--- src/rtl/wb_pkg.sv ---
// wb_pkg: default widths and the result payload type shared by the writeback arbiter.
package wb_pkg;
  localparam int WB_NUM_FU = 5;
  localparam int WB_DATA_W = 32;
  localparam int WB_ROB_W = 4;
  localparam int WB_DEST_W = 3;
  localparam int WB_CTRL_W = 6;
  typedef struct packed {
    logic [WB_DATA_W-1:0] data;
    logic [WB_ROB_W-1:0] rob;
    logic [WB_DEST_W-1:0] dest;
    logic [WB_CTRL_W-1:0] ctrl;
  } payload_t;
endpackage

--- src/rtl/wb_if.sv ---
// wb_if: functional-unit request side and writeback output side of the arbiter.
interface wb_if #(
  parameter int NUM_FU = wb_pkg::WB_NUM_FU,
  parameter int DATA_WIDTH = wb_pkg::WB_DATA_W,
  parameter int ROB_SIZE = wb_pkg::WB_ROB_W,
  parameter int DEST_REG_SIZE = wb_pkg::WB_DEST_W,
  parameter int CTRL_WIDTH = wb_pkg::WB_CTRL_W
);
  logic [NUM_FU-1:0] req_valid;
  logic [NUM_FU*DATA_WIDTH-1:0] req_data;
  logic [NUM_FU*ROB_SIZE-1:0] req_rob;
  logic [NUM_FU*DEST_REG_SIZE-1:0] req_dest;
  logic [NUM_FU*CTRL_WIDTH-1:0] req_ctrl;
  logic flush;
  logic out_ready;
  logic [NUM_FU-1:0] grant;
  logic out_valid;
  logic [DATA_WIDTH-1:0] out_data;
  logic [ROB_SIZE-1:0] out_rob;
  logic [DEST_REG_SIZE-1:0] out_dest;
  logic [CTRL_WIDTH-1:0] out_ctrl;
  logic out_nop;
  modport master (
    output req_valid, req_data, req_rob, req_dest, req_ctrl, flush, out_ready,
    input grant, out_valid, out_data, out_rob, out_dest, out_ctrl, out_nop
  );
  modport slave (
    input req_valid, req_data, req_rob, req_dest, req_ctrl, flush, out_ready,
    output grant, out_valid, out_data, out_rob, out_dest, out_ctrl, out_nop
  );
endinterface

--- src/rtl/wb_rr_pick.sv ---
// wb_rr_pick: one-hot pick of the first set request at or above start, wrapping to index 0.
module wb_rr_pick #(
  parameter int N = 5,
  parameter int PW = 3
) (
  input  logic [N-1:0]  req,
  input  logic [PW-1:0] start,
  output logic [N-1:0]  grant
);
  logic [N-1:0] hi;
  always_comb begin
    hi = req & ({N{1'b1}} << start);
    grant = |hi ? hi & -hi : req & -req;
  end
endmodule

--- src/rtl/wb_arbiter.sv ---
// wb_arbiter: grants one functional-unit result per cycle into a registered writeback slot.
// Define WB_RR_EN for round-robin selection; otherwise the lowest requesting index wins.
module wb_arbiter import wb_pkg::*; #(
  parameter int NUM_FU = WB_NUM_FU,
  parameter int DATA_WIDTH = WB_DATA_W,
  parameter int ROB_SIZE = WB_ROB_W,
  parameter int DEST_REG_SIZE = WB_DEST_W,
  parameter int CTRL_WIDTH = WB_CTRL_W
) (
  input logic clk,
  input logic reset,
  wb_if.slave bus
);
  localparam int PW = NUM_FU > 1 ? $clog2(NUM_FU) : 1;
  typedef struct packed {
    logic [DATA_WIDTH-1:0] data;
    logic [ROB_SIZE-1:0] rob;
    logic [DEST_REG_SIZE-1:0] dest;
    logic [CTRL_WIDTH-1:0] ctrl;
  } slot_t;
  logic [NUM_FU-1:0] pick, grant;
  logic free;
  logic [PW-1:0] ptr_d, ptr_q;
  logic out_valid_d, out_valid_q;
  slot_t sel, slot_d, slot_q;
  logic [15:0] stall_cnt_d, stall_cnt_q;
`ifdef WB_RR_EN
  logic [PW-1:0] nxt;
`endif
  wb_rr_pick #(.N(NUM_FU), .PW(PW)) u_pick (.req(bus.req_valid), .start(ptr_q), .grant(pick));
  always_comb begin
    free = (~out_valid_q | bus.out_ready) & ~bus.flush & ~reset;
    grant = free ? pick : '0;
    sel = '0;
    for (int i = 0; i < NUM_FU; i++)
      sel = grant[i] ? {bus.req_data[i*DATA_WIDTH +: DATA_WIDTH], bus.req_rob[i*ROB_SIZE +: ROB_SIZE],
                        bus.req_dest[i*DEST_REG_SIZE +: DEST_REG_SIZE], bus.req_ctrl[i*CTRL_WIDTH +: CTRL_WIDTH]} : sel;
    // a held entry survives only while downstream stalls and nothing flushes it
    out_valid_d = |grant | (out_valid_q & ~bus.out_ready & ~bus.flush);
    slot_d = |grant ? sel : slot_q;
`ifdef WB_RR_EN
    nxt = '0;
    for (int i = 0; i < NUM_FU; i++)
      nxt = grant[i] ? PW'((i + 1) % NUM_FU) : nxt;
    ptr_d = |grant ? nxt : ptr_q;
`else
    ptr_d = '0;
`endif
    stall_cnt_d = (|bus.req_valid & ~|grant & ~&stall_cnt_q) ? stall_cnt_q + 16'd1 : stall_cnt_q;
  end
  always_ff @(posedge clk) begin
    if (reset) begin
      out_valid_q <= 1'b0;
      slot_q <= '0;
      ptr_q <= '0;
      stall_cnt_q <= '0;
    end else begin
      out_valid_q <= out_valid_d;
      slot_q <= slot_d;
      ptr_q <= ptr_d;
      stall_cnt_q <= stall_cnt_d;
    end
  end
  assign bus.grant = grant;
  assign bus.out_valid = out_valid_q;
  assign bus.out_data = slot_q.data;
  assign bus.out_rob = slot_q.rob;
  assign bus.out_dest = slot_q.dest;
  assign bus.out_ctrl = slot_q.ctrl;
  assign bus.out_nop = ~out_valid_q;
endmodule
--- src/flat_wrapper.sv ---
// flat-port wrapper written by rule: the top's interface ports become plain ports
module wb_arbiter_flat import wb_pkg::*;
#(
  parameter int NUM_FU = WB_NUM_FU,
  parameter int DATA_WIDTH = WB_DATA_W,
  parameter int ROB_SIZE = WB_ROB_W,
  parameter int DEST_REG_SIZE = WB_DEST_W,
  parameter int CTRL_WIDTH = WB_CTRL_W
)
  (clk, reset, bus_req_valid, bus_req_data, bus_req_rob, bus_req_dest, bus_req_ctrl, bus_flush, bus_out_ready, bus_grant, bus_out_valid, bus_out_data, bus_out_rob, bus_out_dest, bus_out_ctrl, bus_out_nop);
  wb_if #(.NUM_FU(NUM_FU), .DATA_WIDTH(DATA_WIDTH), .ROB_SIZE(ROB_SIZE), .DEST_REG_SIZE(DEST_REG_SIZE), .CTRL_WIDTH(CTRL_WIDTH)) bus_i ();
  input logic clk;
  input logic reset;
  input wire logic [$bits(bus_i.req_valid)-1:0] bus_req_valid;
  input wire logic [$bits(bus_i.req_data)-1:0] bus_req_data;
  input wire logic [$bits(bus_i.req_rob)-1:0] bus_req_rob;
  input wire logic [$bits(bus_i.req_dest)-1:0] bus_req_dest;
  input wire logic [$bits(bus_i.req_ctrl)-1:0] bus_req_ctrl;
  input wire logic [$bits(bus_i.flush)-1:0] bus_flush;
  input wire logic [$bits(bus_i.out_ready)-1:0] bus_out_ready;
  output wire logic [$bits(bus_i.grant)-1:0] bus_grant;
  output wire logic [$bits(bus_i.out_valid)-1:0] bus_out_valid;
  output wire logic [$bits(bus_i.out_data)-1:0] bus_out_data;
  output wire logic [$bits(bus_i.out_rob)-1:0] bus_out_rob;
  output wire logic [$bits(bus_i.out_dest)-1:0] bus_out_dest;
  output wire logic [$bits(bus_i.out_ctrl)-1:0] bus_out_ctrl;
  output wire logic [$bits(bus_i.out_nop)-1:0] bus_out_nop;
  assign bus_i.req_valid = bus_req_valid;
  assign bus_i.req_data = bus_req_data;
  assign bus_i.req_rob = bus_req_rob;
  assign bus_i.req_dest = bus_req_dest;
  assign bus_i.req_ctrl = bus_req_ctrl;
  assign bus_i.flush = bus_flush;
  assign bus_i.out_ready = bus_out_ready;
  assign bus_grant = bus_i.grant;
  assign bus_out_valid = bus_i.out_valid;
  assign bus_out_data = bus_i.out_data;
  assign bus_out_rob = bus_i.out_rob;
  assign bus_out_dest = bus_i.out_dest;
  assign bus_out_ctrl = bus_i.out_ctrl;
  assign bus_out_nop = bus_i.out_nop;
  wb_arbiter #(.NUM_FU(NUM_FU), .DATA_WIDTH(DATA_WIDTH), .ROB_SIZE(ROB_SIZE), .DEST_REG_SIZE(DEST_REG_SIZE), .CTRL_WIDTH(CTRL_WIDTH)) u_core (.clk(clk), .reset(reset), .bus(bus_i));
endmodule
--- config.mk ---
export PLATFORM = asap7
export DESIGN_NAME = wb_arbiter_flat
export DESIGN_NICKNAME = d
export VERILOG_FILES = /design/src/rtl/wb_pkg.sv /design/src/rtl/wb_if.sv /design/src/rtl/wb_rr_pick.sv /design/src/rtl/wb_arbiter.sv /design/src/flat_wrapper.sv
export SDC_FILE = /design/constraint.sdc
export NUM_CORES = 1
export LEC_CHECK = 0
export BUFFER_PORTS_ARGS = -buffer_cell BUFx2_ASAP7_75t_R
export CORE_MARGIN = 0.5
export CORE_UTILIZATION = 46
export CORNER = TC
export CTS_CLUSTER_SIZE = 8
export DETAILED_ROUTE_END_ITERATION = 10
export PLACE_DENSITY_LB_ADDON = 0.05
export SYNTH_ARGS = -nofsm -noshare
export SYNTH_HDL_FRONTEND = slang
export SYNTH_SLANG_ARGS = --single-unit
--- constraint.sdc ---
# times in ps, capacitances in fF
create_clock -name clk -period 292 [get_ports clk]
set_input_delay 29.2 -clock clk [delete_from_list [all_inputs] [get_ports clk]]
set_output_delay 29.2 -clock clk [all_outputs]
set_load 1 [all_outputs]
==> results of run 1 <==
-- tightest hold or removal path, stage by stage --
cell and delay [ps]:
BUFx2_ASAP7_75t_R 15, AO32x1_ASAP7_75t_R 19, OA31x2_ASAP7_75t_R 23
-- repair_timing --
action / CTS / global route
setup buffers: 0 / 2
endpoints found under the setup margin: 3 / 2
pin swaps: 0 / 1
gates resized for setup: 3 / 0
-- routing by layer --
layer / global-route usage [%] / vias to the layer above
M1: - / 2526
M2: 33.4 / 3274
M3: 29.6 / 627
M4: 5.66 / 184
M5: 5.88 / 0
M6: 0 / 0
M7: 0 / -
-- layout by cell type (no fill, tap or decap) --
master                count
AND4x2_ASAP7_75t_R        1
INVx1_ASAP7_75t_R        58
BUFx3_ASAP7_75t_R        24
AND2x2_ASAP7_75t_R       70
AND3x1_ASAP7_75t_R        2
INVx2_ASAP7_75t_R         1
OA31x2_ASAP7_75t_R       14
AO32x1_ASAP7_75t_R        9
AOI21x1_ASAP7_75t_R      24
NOR2x2_ASAP7_75t_R        1
AO221x1_ASAP7_75t_R       5
OR4x1_ASAP7_75t_R         1
OA21x2_ASAP7_75t_R        1
AO21x1_ASAP7_75t_R       54
DFFHQNx1_ASAP7_75t_R     46
AND4x1_ASAP7_75t_R       37
AO22x1_ASAP7_75t_R       31
NOR3x2_ASAP7_75t_R        1
BUFx2_ASAP7_75t_R       285
AND5x2_ASAP7_75t_R        1
OR5x1_ASAP7_75t_R        32
BUFx4f_ASAP7_75t_R        1
BUFx4_ASAP7_75t_R         5
AND5x1_ASAP7_75t_R       62
NAND3x2_ASAP7_75t_R       1
NAND2x1_ASAP7_75t_R       1
OR2x6_ASAP7_75t_R         1
BUFx6f_ASAP7_75t_R        8
INVx3_ASAP7_75t_R         2
-- stage by stage --
step,setup slack (ps),area [um^2]
floorplan,33.7,60.5
global placement,23.0,81.3
detailed placement,20.0,81.3
CTS,5.40,82.2
global route,3.30,82.3
finish,12.2,82.3
-- final cells by class --
| class | count | area [um^2] | area share (%) |
|---|---|---|---|
| Clock inverter | 2 | 0.146 | 0.177 |
| Inverter | 59 | 2.60 | 3.15 |
| Timing Repair Buffer | 317 | 24.0 | 29.2 |
| Sequential cell | 46 | 13.4 | 16.3 |
| Tap cell | 84 | 2.45 | 2.97 |
| Clock buffer | 6 | 0.627 | 0.761 |
| Multi-Input combinational cell | 349 | 39.1 | 47.5 |
-- worst max-delay path by stage --
| stage | startpoint | end |
|---|---|---|
| finish | u_core.bus.out_valid$_SDFF_PP0_ | bus_grant[4] |
| global route | u_core.bus.out_valid$_SDFF_PP0_ | bus_grant[4] |
| CTS | u_core.bus.out_valid$_SDFF_PP0_ | bus_grant[4] |
| detailed placement | bus_req_valid[0] | u_core.bus.out_data[1]$_SDFFE_PP0P_ |
| global placement | bus_req_valid[0] | u_core.bus.out_data[1]$_SDFFE_PP0P_ |
| floorplan | u_core.bus.out_valid$_SDFF_PP0_ | u_core.bus.out_ctrl[1]$_SDFFE_PP0P_ |
-- power by group --
part / internal, W / total (W) / switching, W
Combinational: 0.000107 / 0.000192 / 0.0000850
Clock: 0.0000403 / 0.000106 / 0.0000654
Sequential: 0.000203 / 0.000208 / 0.00000544
Total: 0.000350 / 0.000506 / 0.000156
-- cell families (layout without fill, tap and decap cells) --
logic type,Yosys count,count (layout),synth area share [%]
buffers and inverters,126,384,13.3
AOI/OAI and AO/OA,138,138,27.3
DFF,46,46,22.2
and+or+nand+nor,211,211,37.1
-- registers in the layout (all words and copies together) (netlist names) --
| register | count |
|---|---|
| u_core.bus.out_dest | 3 |
| u_core.bus.out_data | 32 |
| u_core.bus.out_ctrl | 6 |
| u_core.bus.out_rob | 4 |
| u_core.bus.out_valid | 1 |
==> reports/qor.txt, run 1 <==
most area-hungry cell type in the Yosys netlist: DFFHQNx1_ASAP7_75t_R
final worst path period need: 280 ps
Remaining DRCs: 0
launch instance of the worst register-to-register path: u_core.bus.out_valid$_SDFF_PP0_
gate count after technology mapping: 521
CP delay by family, top: simple AND/OR/NAND/NOR gates
area of the die: 155 um^2
highest cell delay on the worst timing path: 63 ps
Worst Setup Path Type: reg2out
required time reported for the critical path endpoint: 263 ps
most common flop cell mapped by yosys: DFFHQNx1_ASAP7_75t_R
Max Fclk: 3570 MHz
number of search-and-repair iterations in the first detailed-routing pass: 4
CTS tree: done
Max-Slew Margin vs Limit: 63.1%
floorplan die width: 12.5 um
Wirelength per Cell: 2.27 um
Seq/Total Area, Yosys: 22.2%
fill cell instance count of the final layout: 797
starting utilization of the core area: 46.8%
root buffer selected by CTS: BUFx4_ASAP7_75t_R
cell with the biggest individual delay on the critical path: DFFHQNx1_ASAP7_75t_R
status: finished clean
TNS Setup: 0 ps
Worst R2R Path Depth: 6
final setup skew: 2.65 ps
Inst Count DP: 853
Routed M2 length: 665 um
crit path cell chain: OR2x6, AND5x2, BUFx6f, BUFx2
clock latency at the later pin of the worst-skew pair: 59 ps
PortBufs: 285
endpoint of the worst register-to-register path: u_core.bus.out_data[11]$_SDFFE_PP0P_
Max Transition Viols Final: 0
global-route congestion overflow total: 0
hold buffer count at CTS: 0
Boundary Pins: 286
non-filler cells, final: 863
synthesized area per cell: 0.116 um^2
Register-to-Register Setup Slack: 22 ps
wire length on M4: 261 um
instance count on the critical path: 4
worst hold start: bus_req_data[99]
synth cell count leaders: 70 x AND2x2_ASAP7_75t_R, 62 x AND5x1_ASAP7_75t_R, 59 x INVx1_ASAP7_75t_R
element type at the critical path start: flop
Mapped Area: 60.5 um^2
Worst Hold End: u_core.bus.out_data[3]$_SDFFE_PP0P_
Detailed Route WL: 1960 um
cell with the most instances after synthesis: AND2x2_ASAP7_75t_R
number of core rows: 42
Final Wtd Congestion: 0.586
P_leak: 71.8 nW
Yosys cell types: 27
top layer reached by signal wires: M5
Seq cells post-synth: 46
Worst Max-Slew Pin Slew: 118 ps
global-route wire length before repair: 2960 um
fraction of registers with async set/reset: 0%
depth of the worst hold-timing path: 3
number of global-route vias before repair: 6391
placeable core area: 129 um^2
Yosys top cell area share: 22.2%
DR iter-0 viols: 164
Pwr Density: 6140 nW/um^2
number of sinks driven by the clock tree: 46
via count: 6611
diodes inserted: 0
setup repair after global routing missed its margin: no
crit-path max FO: 23
H-tree depth reported by CTS: 2
critical path capture point type: primary output
global-route total usage across every layer: 15.2%
sum of buffers and inverters on the critical path: 2
Die Ht: 12.5 um
CTS Buf Count: 5
Final Power: 0.000506 W
final count of hold timing violations: 0
worst vdd ir: 0.00231 V
Detailed Place HPWL: 1500 um
M3 WL: 901 um
detailed-route vias per instance: 7.66
setup violation total in the final timing report: 0
total nets after synthesis: 755
total of max-cap violations: 0
Area growth syn-to-layout: 36.2%
top cells by area, synth: DFFHQNx1_ASAP7_75t_R 22%, AND5x1_ASAP7_75t_R 12%, AND2x2_ASAP7_75t_R 10%
utilization after layout: 63.7%
class of the tightest hold or removal check: in2reg
Synthesis Warnings: 1
maximum number of pins on one net before global-route repair: 41
share of final-layout standard cells stronger than drive strength 1: 53.5%
data arrival time at the worst-slack endpoint: 251 ps
Max clock buf depth: 2
fin crit share: 95.8%
number of routed nets with antenna violations: 0
final net count: 1012
clock-pin transition on the worst setup and hold timing paths: 28 ps
hold slack: 8.46 ps
(Power assumes the default switching activity.)
==> run 2: changes to the inputs <==
--- a/config.mk
+++ b/config.mk
@@ -5,13 +5,13 @@
 export SDC_FILE = /design/constraint.sdc
 export NUM_CORES = 1
 export LEC_CHECK = 0
-export BUFFER_PORTS_ARGS = -buffer_cell BUFx2_ASAP7_75t_R
+export BUFFER_PORTS_ARGS = -buffer_cell BUFx4_ASAP7_75t_R
 export CORE_MARGIN = 0.5
 export CORE_UTILIZATION = 46
 export CORNER = TC
 export CTS_CLUSTER_SIZE = 8
 export DETAILED_ROUTE_END_ITERATION = 10
-export PLACE_DENSITY_LB_ADDON = 0.05
+export PLACE_DENSITY = 0.83
 export SYNTH_ARGS = -nofsm -noshare
 export SYNTH_HDL_FRONTEND = slang
 export SYNTH_SLANG_ARGS = --single-unit
==> reports/qor.txt, run 2 (synthesis gave the netlist of run 1 again) <==
status: finished with violations
hold buffer count at CTS: 0 (unchanged)
CTS tree: done
maximum number of pins on one net before global-route repair: 60 (+46%)
class of the tightest hold or removal check: in2reg
Final Wtd Congestion: 0.564 (-3.8%)
PortBufs: 285 (unchanged)
Max Fclk: 3400 MHz (-5.0%)
Remaining DRCs: 0 (unchanged)
detailed-route vias per instance: 7.76 (+1.4%)
setup repair after global routing missed its margin: no
number of search-and-repair iterations in the first detailed-routing pass: 4 (unchanged)
worst slack, placed: 27.1 ps (+7.01 ps)
required time reported for the critical path endpoint: 263 ps (about the same)
final setup skew: 4.33 ps (+1.68 ps)
Routed M2 length: 637 um (-4.2%)
global-route total usage across every layer: 16.2% (+1.0 points)
Max Transition Viols Final: 0 (unchanged)
H-tree depth reported by CTS: 2 (unchanged)
final worst path period need: 294 ps (+14.6 ps)
worst vdd ir: 0.00262 V (+13%)
fill cell instance count of the final layout: 705 (-12%)
Final Power: 0.000557 W (+10%)
number of global-route vias before repair: 6586 (+3.1%)
most common cell after layout, fill and taps aside: BUFx4_ASAP7_75t_R
Max-Slew Margin vs Limit: 60.4% (-2.8 points)
diodes inserted: 0 (unchanged)
Pwr Density: 6160 nW/um^2 (+0.33%)
total of max-cap violations: 0 (unchanged)
Inst Count DP: 849 (-0.47%)
clock latency at the later pin of the worst-skew pair: 59 ps (about the same)
final count of hold timing violations: 0 (unchanged)
failing checks: negative setup slack
fin crit share: 101% (+5.0 points)
Die Ht: 12.5 um (unchanged)
data arrival time at the worst-slack endpoint: 265 ps (+15 ps)
number of sinks driven by the clock tree: 46 (unchanged)
P_leak: 87.7 nW (+22%)
final net count: 1008 (-0.40%)
floorplan die width: 12.5 um (unchanged)
area of the die: 155 um^2 (unchanged)
number of core rows: 42 (unchanged)
DR iter-0 viols: 82 (-50%)
Detailed Route WL: 2080 um (+6.2%)
Boundary Pins: 286 (unchanged)
setup violation total in the final timing report: 1 (+1)
Final WS setup: -2.44 ps (-14.6 ps)
CTS Buf Count: 5 (unchanged)
placeable core area: 129 um^2 (unchanged)
wire length on M4: 359 um (+38%)
via count: 6670 (+0.89%)
crit-path max FO: 59 (+160%)
non-filler cells, final: 859 (-0.46%)
number of routed nets with antenna violations: 0 (unchanged)
Worst Setup Path Type: reg2out
Worst Max-Slew Pin Slew: 127 ps (+8.84 ps)
Detailed Place HPWL: 1610 um (+7.0%)
critical path capture point type: primary output
Area growth syn-to-layout: 49.6%
starting utilization of the core area: 46.8% (unchanged)
root buffer selected by CTS: BUFx4_ASAP7_75t_R
global-route wire length before repair: 3150 um (+6.5%)
Max clock buf depth: 2 (unchanged)
M3 WL: 965 um (+7.1%)
max FFs per register: 32 (unchanged)
share of final-layout standard cells stronger than drive strength 1: 53.3% (-0.24 points)
most frequent cells in the layout: 290 x BUFx4_ASAP7_75t_R, 70 x AND2x2_ASAP7_75t_R, 62 x AND5x1_ASAP7_75t_R
Wirelength per Cell: 2.42 um (+6.7%)
global-route congestion overflow total: 0 (unchanged)
element type at the critical path start: flop
clock-pin transition on the worst setup and hold timing paths: 31 ps (+3 ps)
## run 2: final timing paths
check / startpoint / slack, ps / to / cells after the start
worst min register to register: u_core.bus.out_data[5]$_SDFFE_PP0P_ / 66 / u_core.bus.out_data[5]$_SDFFE_PP0P_ / 2
worst min-delay path: bus_req_rob[17] / 17 / u_core.bus.out_rob[1]$_SDFFE_PP0P_ / 3
worst max-delay path: u_core.bus.out_valid$_SDFF_PP0_ / -2 / bus_grant[0] / 4
worst max register to register: u_core.bus.out_valid$_SDFF_PP0_ / 25 / u_core.bus.out_ctrl[2]$_SDFFE_PP0P_ / 5
## run 2: final cells by class
type / instances / area, um^2 / share of cell area, %
Sequential cell: 46 / 13.4 / 14.8
Clock buffer: 7 / 0.787 / 0.871
Multi-Input combinational cell: 349 / 39.1 / 43.2
Tap cell: 84 / 2.45 / 2.71
Inverter: 59 / 2.60 / 2.87
Timing Repair Buffer: 313 / 32.0 / 35.4
Clock inverter: 1 / 0.102 / 0.113
## run 2: timing repair
action	in CTS	in global routing
resized for setup	2	0
endpoints found under the setup margin	4	3
pin swaps	1	0
setup buffers	1	1
## run 2: per-layer routing
metal / share of wire (%) / GRT usage [%]
M2: 31 / 33.3
M3: 46 / 32.2
M4: 17 / 8.86
M5: 5.4 / 5.08
M6: 0.048 / 0
M7: 0 / 0
## run 2: power by group
| group | total [W] | internal, W | leakage (nW) | switching (W) |
|---|---|---|---|---|
| clock | 0.000118 | 0.0000511 | 1.10 | 0.0000671 |
| combinational | 0.000231 | 0.000145 | 76.3 | 0.0000860 |
| sequential | 0.000208 | 0.000203 | 10.3 | 0.00000570 |
## run 2: metrics by stage
stage / TNS, ps / hold slack, ps / util, % / cell area (um^2)
after floorplan: 0 / 59.1 / - / 60.5
after global placement: 0 / 64.6 / 69.0 / 89.2
after detailed placement: 0 / 65.4 / 69.0 / 89.2
after CTS: 0 / 16.5 / 69.9 / 90.3
after global routing: 0 / 14.5 / 70.0 / 90.4
final: -2.44 / 16.5 / 70.0 / 90.4
## run 2: worst max-delay path, cell delays in order (launching register included)
cell and delay (ps):
DFFHQNx1_ASAP7_75t_R 61, OR2x6_ASAP7_75t_R 36, BUFx10_ASAP7_75t_R 29, AND3x1_ASAP7_75t_R 31, BUFx4_ASAP7_75t_R 26
==> run 3: changes to the inputs <==
--- a/config.mk
+++ b/config.mk
@@ -6,8 +6,10 @@
 export NUM_CORES = 1
 export LEC_CHECK = 0
 export BUFFER_PORTS_ARGS = -buffer_cell BUFx4_ASAP7_75t_R
+export CELL_PAD_IN_SITES_DETAIL_PLACEMENT = 0
+export CELL_PAD_IN_SITES_GLOBAL_PLACEMENT = 1
 export CORE_MARGIN = 0.5
-export CORE_UTILIZATION = 46
+export CORE_UTILIZATION = 33
 export CORNER = TC
 export CTS_CLUSTER_SIZE = 8
 export DETAILED_ROUTE_END_ITERATION = 10
==> reports/qor.txt, run 3 (synthesis gave the netlist of run 1 again) <==
number of search-and-repair iterations in the first detailed-routing pass: 4 (unchanged)
share of power burned in the clock network: 18.3% (-2.9 points)
Final Wtd Congestion: 0.582 (+3.2%)
Detailed Place HPWL: 1750 um (+9.0%)
share of final-layout standard cells stronger than drive strength 1: 53.8% (+0.48 points)
Worst Setup Path Type: reg2reg
worst vdd ir: 0.00186 V (-29%)
P_leak: 88.4 nW (+0.79%)
H-tree depth reported by CTS: 2 (unchanged)
logic gate share of total power: 43.2% (+1.8 points)
clock-pin transition on the worst setup and hold timing paths: 26 ps (-5 ps)
maximum number of pins on one net before global-route repair: 42 (-30%)
most common cell after layout, fill and taps aside: BUFx4_ASAP7_75t_R
global-route wire length before repair: 3370 um (+6.8%)
number of core rows: 49 (+17%)
floorplan die width: 14.5 um (+17%)
final count of hold timing violations: 0 (unchanged)
PortBufs: 285 (unchanged)
DR iter-0 viols: 151 (+84%)
Remaining DRCs: 0 (unchanged)
most frequent cells in the layout: 289 x BUFx4_ASAP7_75t_R, 70 x AND2x2_ASAP7_75t_R, 62 x AND5x1_ASAP7_75t_R
register share of total power: 38.5% (+1.1 points)
Routed M2 length: 765 um (+20%)
Multi-input gate area: 39.2 um^2 (+0.22%)
starting utilization of the core area: 34.0% (-13 points)
Area growth syn-to-layout: 51.0%
root buffer selected by CTS: BUFx4_ASAP7_75t_R
net switching power of the design: 0.000154 W (-3.2%)
number of sinks driven by the clock tree: 46 (unchanged)
final worst path period need: 287 ps (-7.74 ps)
endpoint of the worst register-to-register path: u_core.bus.out_rob[1]$_SDFFE_PP0P_
element type at the critical path start: flop
status: finished clean
worst slack, placed: 3.15 ps (-23.9 ps)
worst hold start: bus_req_data[144]
setup repair after global routing missed its margin: no
Worst Hold End: u_core.bus.out_data[16]$_SDFFE_PP0P_
highest cell delay on the worst timing path: 64 ps (+3 ps)
global-route congestion overflow total: 0 (unchanged)
number of global-route vias before repair: 6589 (+0.046%)
M3 WL: 1020 um (+5.9%)
cell with the biggest individual delay on the critical path: DFFHQNx1_ASAP7_75t_R
number of routed nets with antenna violations: 0 (unchanged)
fin crit share: 98.2% (-2.6 points)
wire length on M4: 354 um (-1.4%)
global-route total usage across every layer: 12.7% (-3.6 points)
crit-path max FO: 17 (-71%)
CTS Buf Count: 5 (unchanged)
detailed-route vias per instance: 7.66 (-1.3%)
clock latency at the later pin of the worst-skew pair: 58 ps (about the same)
area of the die: 211 um^2 (+36%)
most common cell type on the critical path: BUFx3_ASAP7_75t_R
TNS Setup: 0 ps (+2.44 ps)
Register-to-Register Setup Slack: 5 ps (-20 ps)
Max Transition Viols Final: 0 (unchanged)
area taken by flip-flops and latches: 13.4 um^2 (unchanged)
critical path capture point type: flop
Die Ht: 14.5 um (+17%)
Sw Share: 28.4% (-0.058 points)
placeable core area: 178 um^2 (+38%)
fill cell instance count of the final layout: 991 (+41%)
via count: 6752 (+1.2%)
depth of the worst hold-timing path: 3 (unchanged)
Detailed Route WL: 2250 um (+8.4%)
Boundary Pins: 286 (unchanged)
Wirelength per Cell: 2.55 um (+5.7%)
diodes inserted: 0 (unchanged)
setup violation total in the final timing report: 0 (-1)
required time reported for the critical path endpoint: 351 ps (+88 ps)
internal power consumption: 0.000387 W (-3.0%)
launch instance of the worst register-to-register path: u_core.bus.out_valid$_SDFF_PP0_
data arrival time at the worst-slack endpoint: 345 ps (+80 ps)
Max clock buf depth: 2 (unchanged)
Worst Max-Slew Pin Slew: 140 ps (+13.5 ps)
Max Fclk: 3490 MHz (+2.7%)
final net count: 1017 (+0.89%)
class of the tightest hold or removal check: in2reg
Final WS setup: 5.30 ps (+7.74 ps)
Max-Slew Margin vs Limit: 56.1% (-4.2 points)
Worst R2R Path Depth: 8 (+3)
total of max-cap violations: 0 (unchanged)
final setup skew: 2.38 ps (-1.95 ps)
CTS tree: done
Pwr Density: 5920 nW/um^2 (-4.0%)
max FFs per register: 32 (unchanged)
crit path cell chain: BUFx3, OR2x2, BUFx3, BUFx3, NAND3x2, BUFx3, AOI21x1, OA31x2
run 3: cell type report:
cell class / instances / area share (%)
Inverter: 59 / 2.84
Multi-Input combinational cell: 350 / 42.9
Clock buffer: 7 / 0.719
Timing Repair Buffer: 321 / 35.7
Sequential cell: 46 / 14.7
Tap cell: 98 / 3.13
run 3: worst max-delay path by stage:
| stage | cells past startpoint | end | start |
|---|---|---|---|
| 2_1_floorplan | 6 | u_core.bus.out_ctrl[1]$_SDFFE_PP0P_ | u_core.bus.out_valid$_SDFF_PP0_ |
| 3_3_place_gp | 6 | u_core.bus.out_ctrl[4]$_SDFFE_PP0P_ | bus_req_valid[4] |
| 3_5_place_dp | 6 | u_core.bus.out_rob[0]$_SDFFE_PP0P_ | bus_req_valid[4] |
| 4_1_cts | 4 | bus_grant[4] | u_core.bus.out_valid$_SDFF_PP0_ |
| 5_1_grt | 8 | u_core.bus.out_rob[1]$_SDFFE_PP0P_ | u_core.bus.out_valid$_SDFF_PP0_ |
| 6_report | 8 | u_core.bus.out_rob[1]$_SDFFE_PP0P_ | u_core.bus.out_valid$_SDFF_PP0_ |
run 3: worst max-delay path, delay by kind of cell (launching register included):
kind / cells / cell delay (ps)
DFF: 1 / 64
and+or+nand+nor: 2 / 70
AOI/OAI and AO/OA: 2 / 40
buffers and inverters: 4 / 105
run 3: power by group through the flow:
stage / sequential, W / clock [W] / combinational [W]
floorplan: 0.000215 / 0 / 0.000112
global placement: 0.000216 / 0 / 0.000229
detailed placement: 0.000216 / 0 / 0.000230
CTS: 0.000208 / 0.000101 / 0.000231
global route: 0.000209 / 0.000106 / 0.000242
finish: 0.000208 / 0.0000989 / 0.000233
run 3: metrics by stage:
step                      hold slack [ps]  std cells  power [W]  area (um^2)  utilization (%)
after global placement               64.1        866   0.000445         89.6             50.4
after CTS                            16.2        874   0.000541         90.5             50.9
after global routing                 14.3        881   0.000557         91.3             51.3
after floorplan                      59.1        521   0.000327         60.5                -
final                                18.7        881   0.000540         91.3             51.3
after detailed placement             64.5        866   0.000446         89.6             50.4
run 3: metal layers:
layer	track usage, %	share of wire (%)
M4	7.15	16
M3	24.6	45
M7	0	0
M5	3.62	4.8
M6	0	0
M2	26.4	34
run 3: repair_timing:
item                       CTS  global route
setup buffers                1             6
hold buffers                 0             0
cloned                       0             1
pin swaps                    0             1
setup endpoints to repair    4             4
resized for setup            4             3
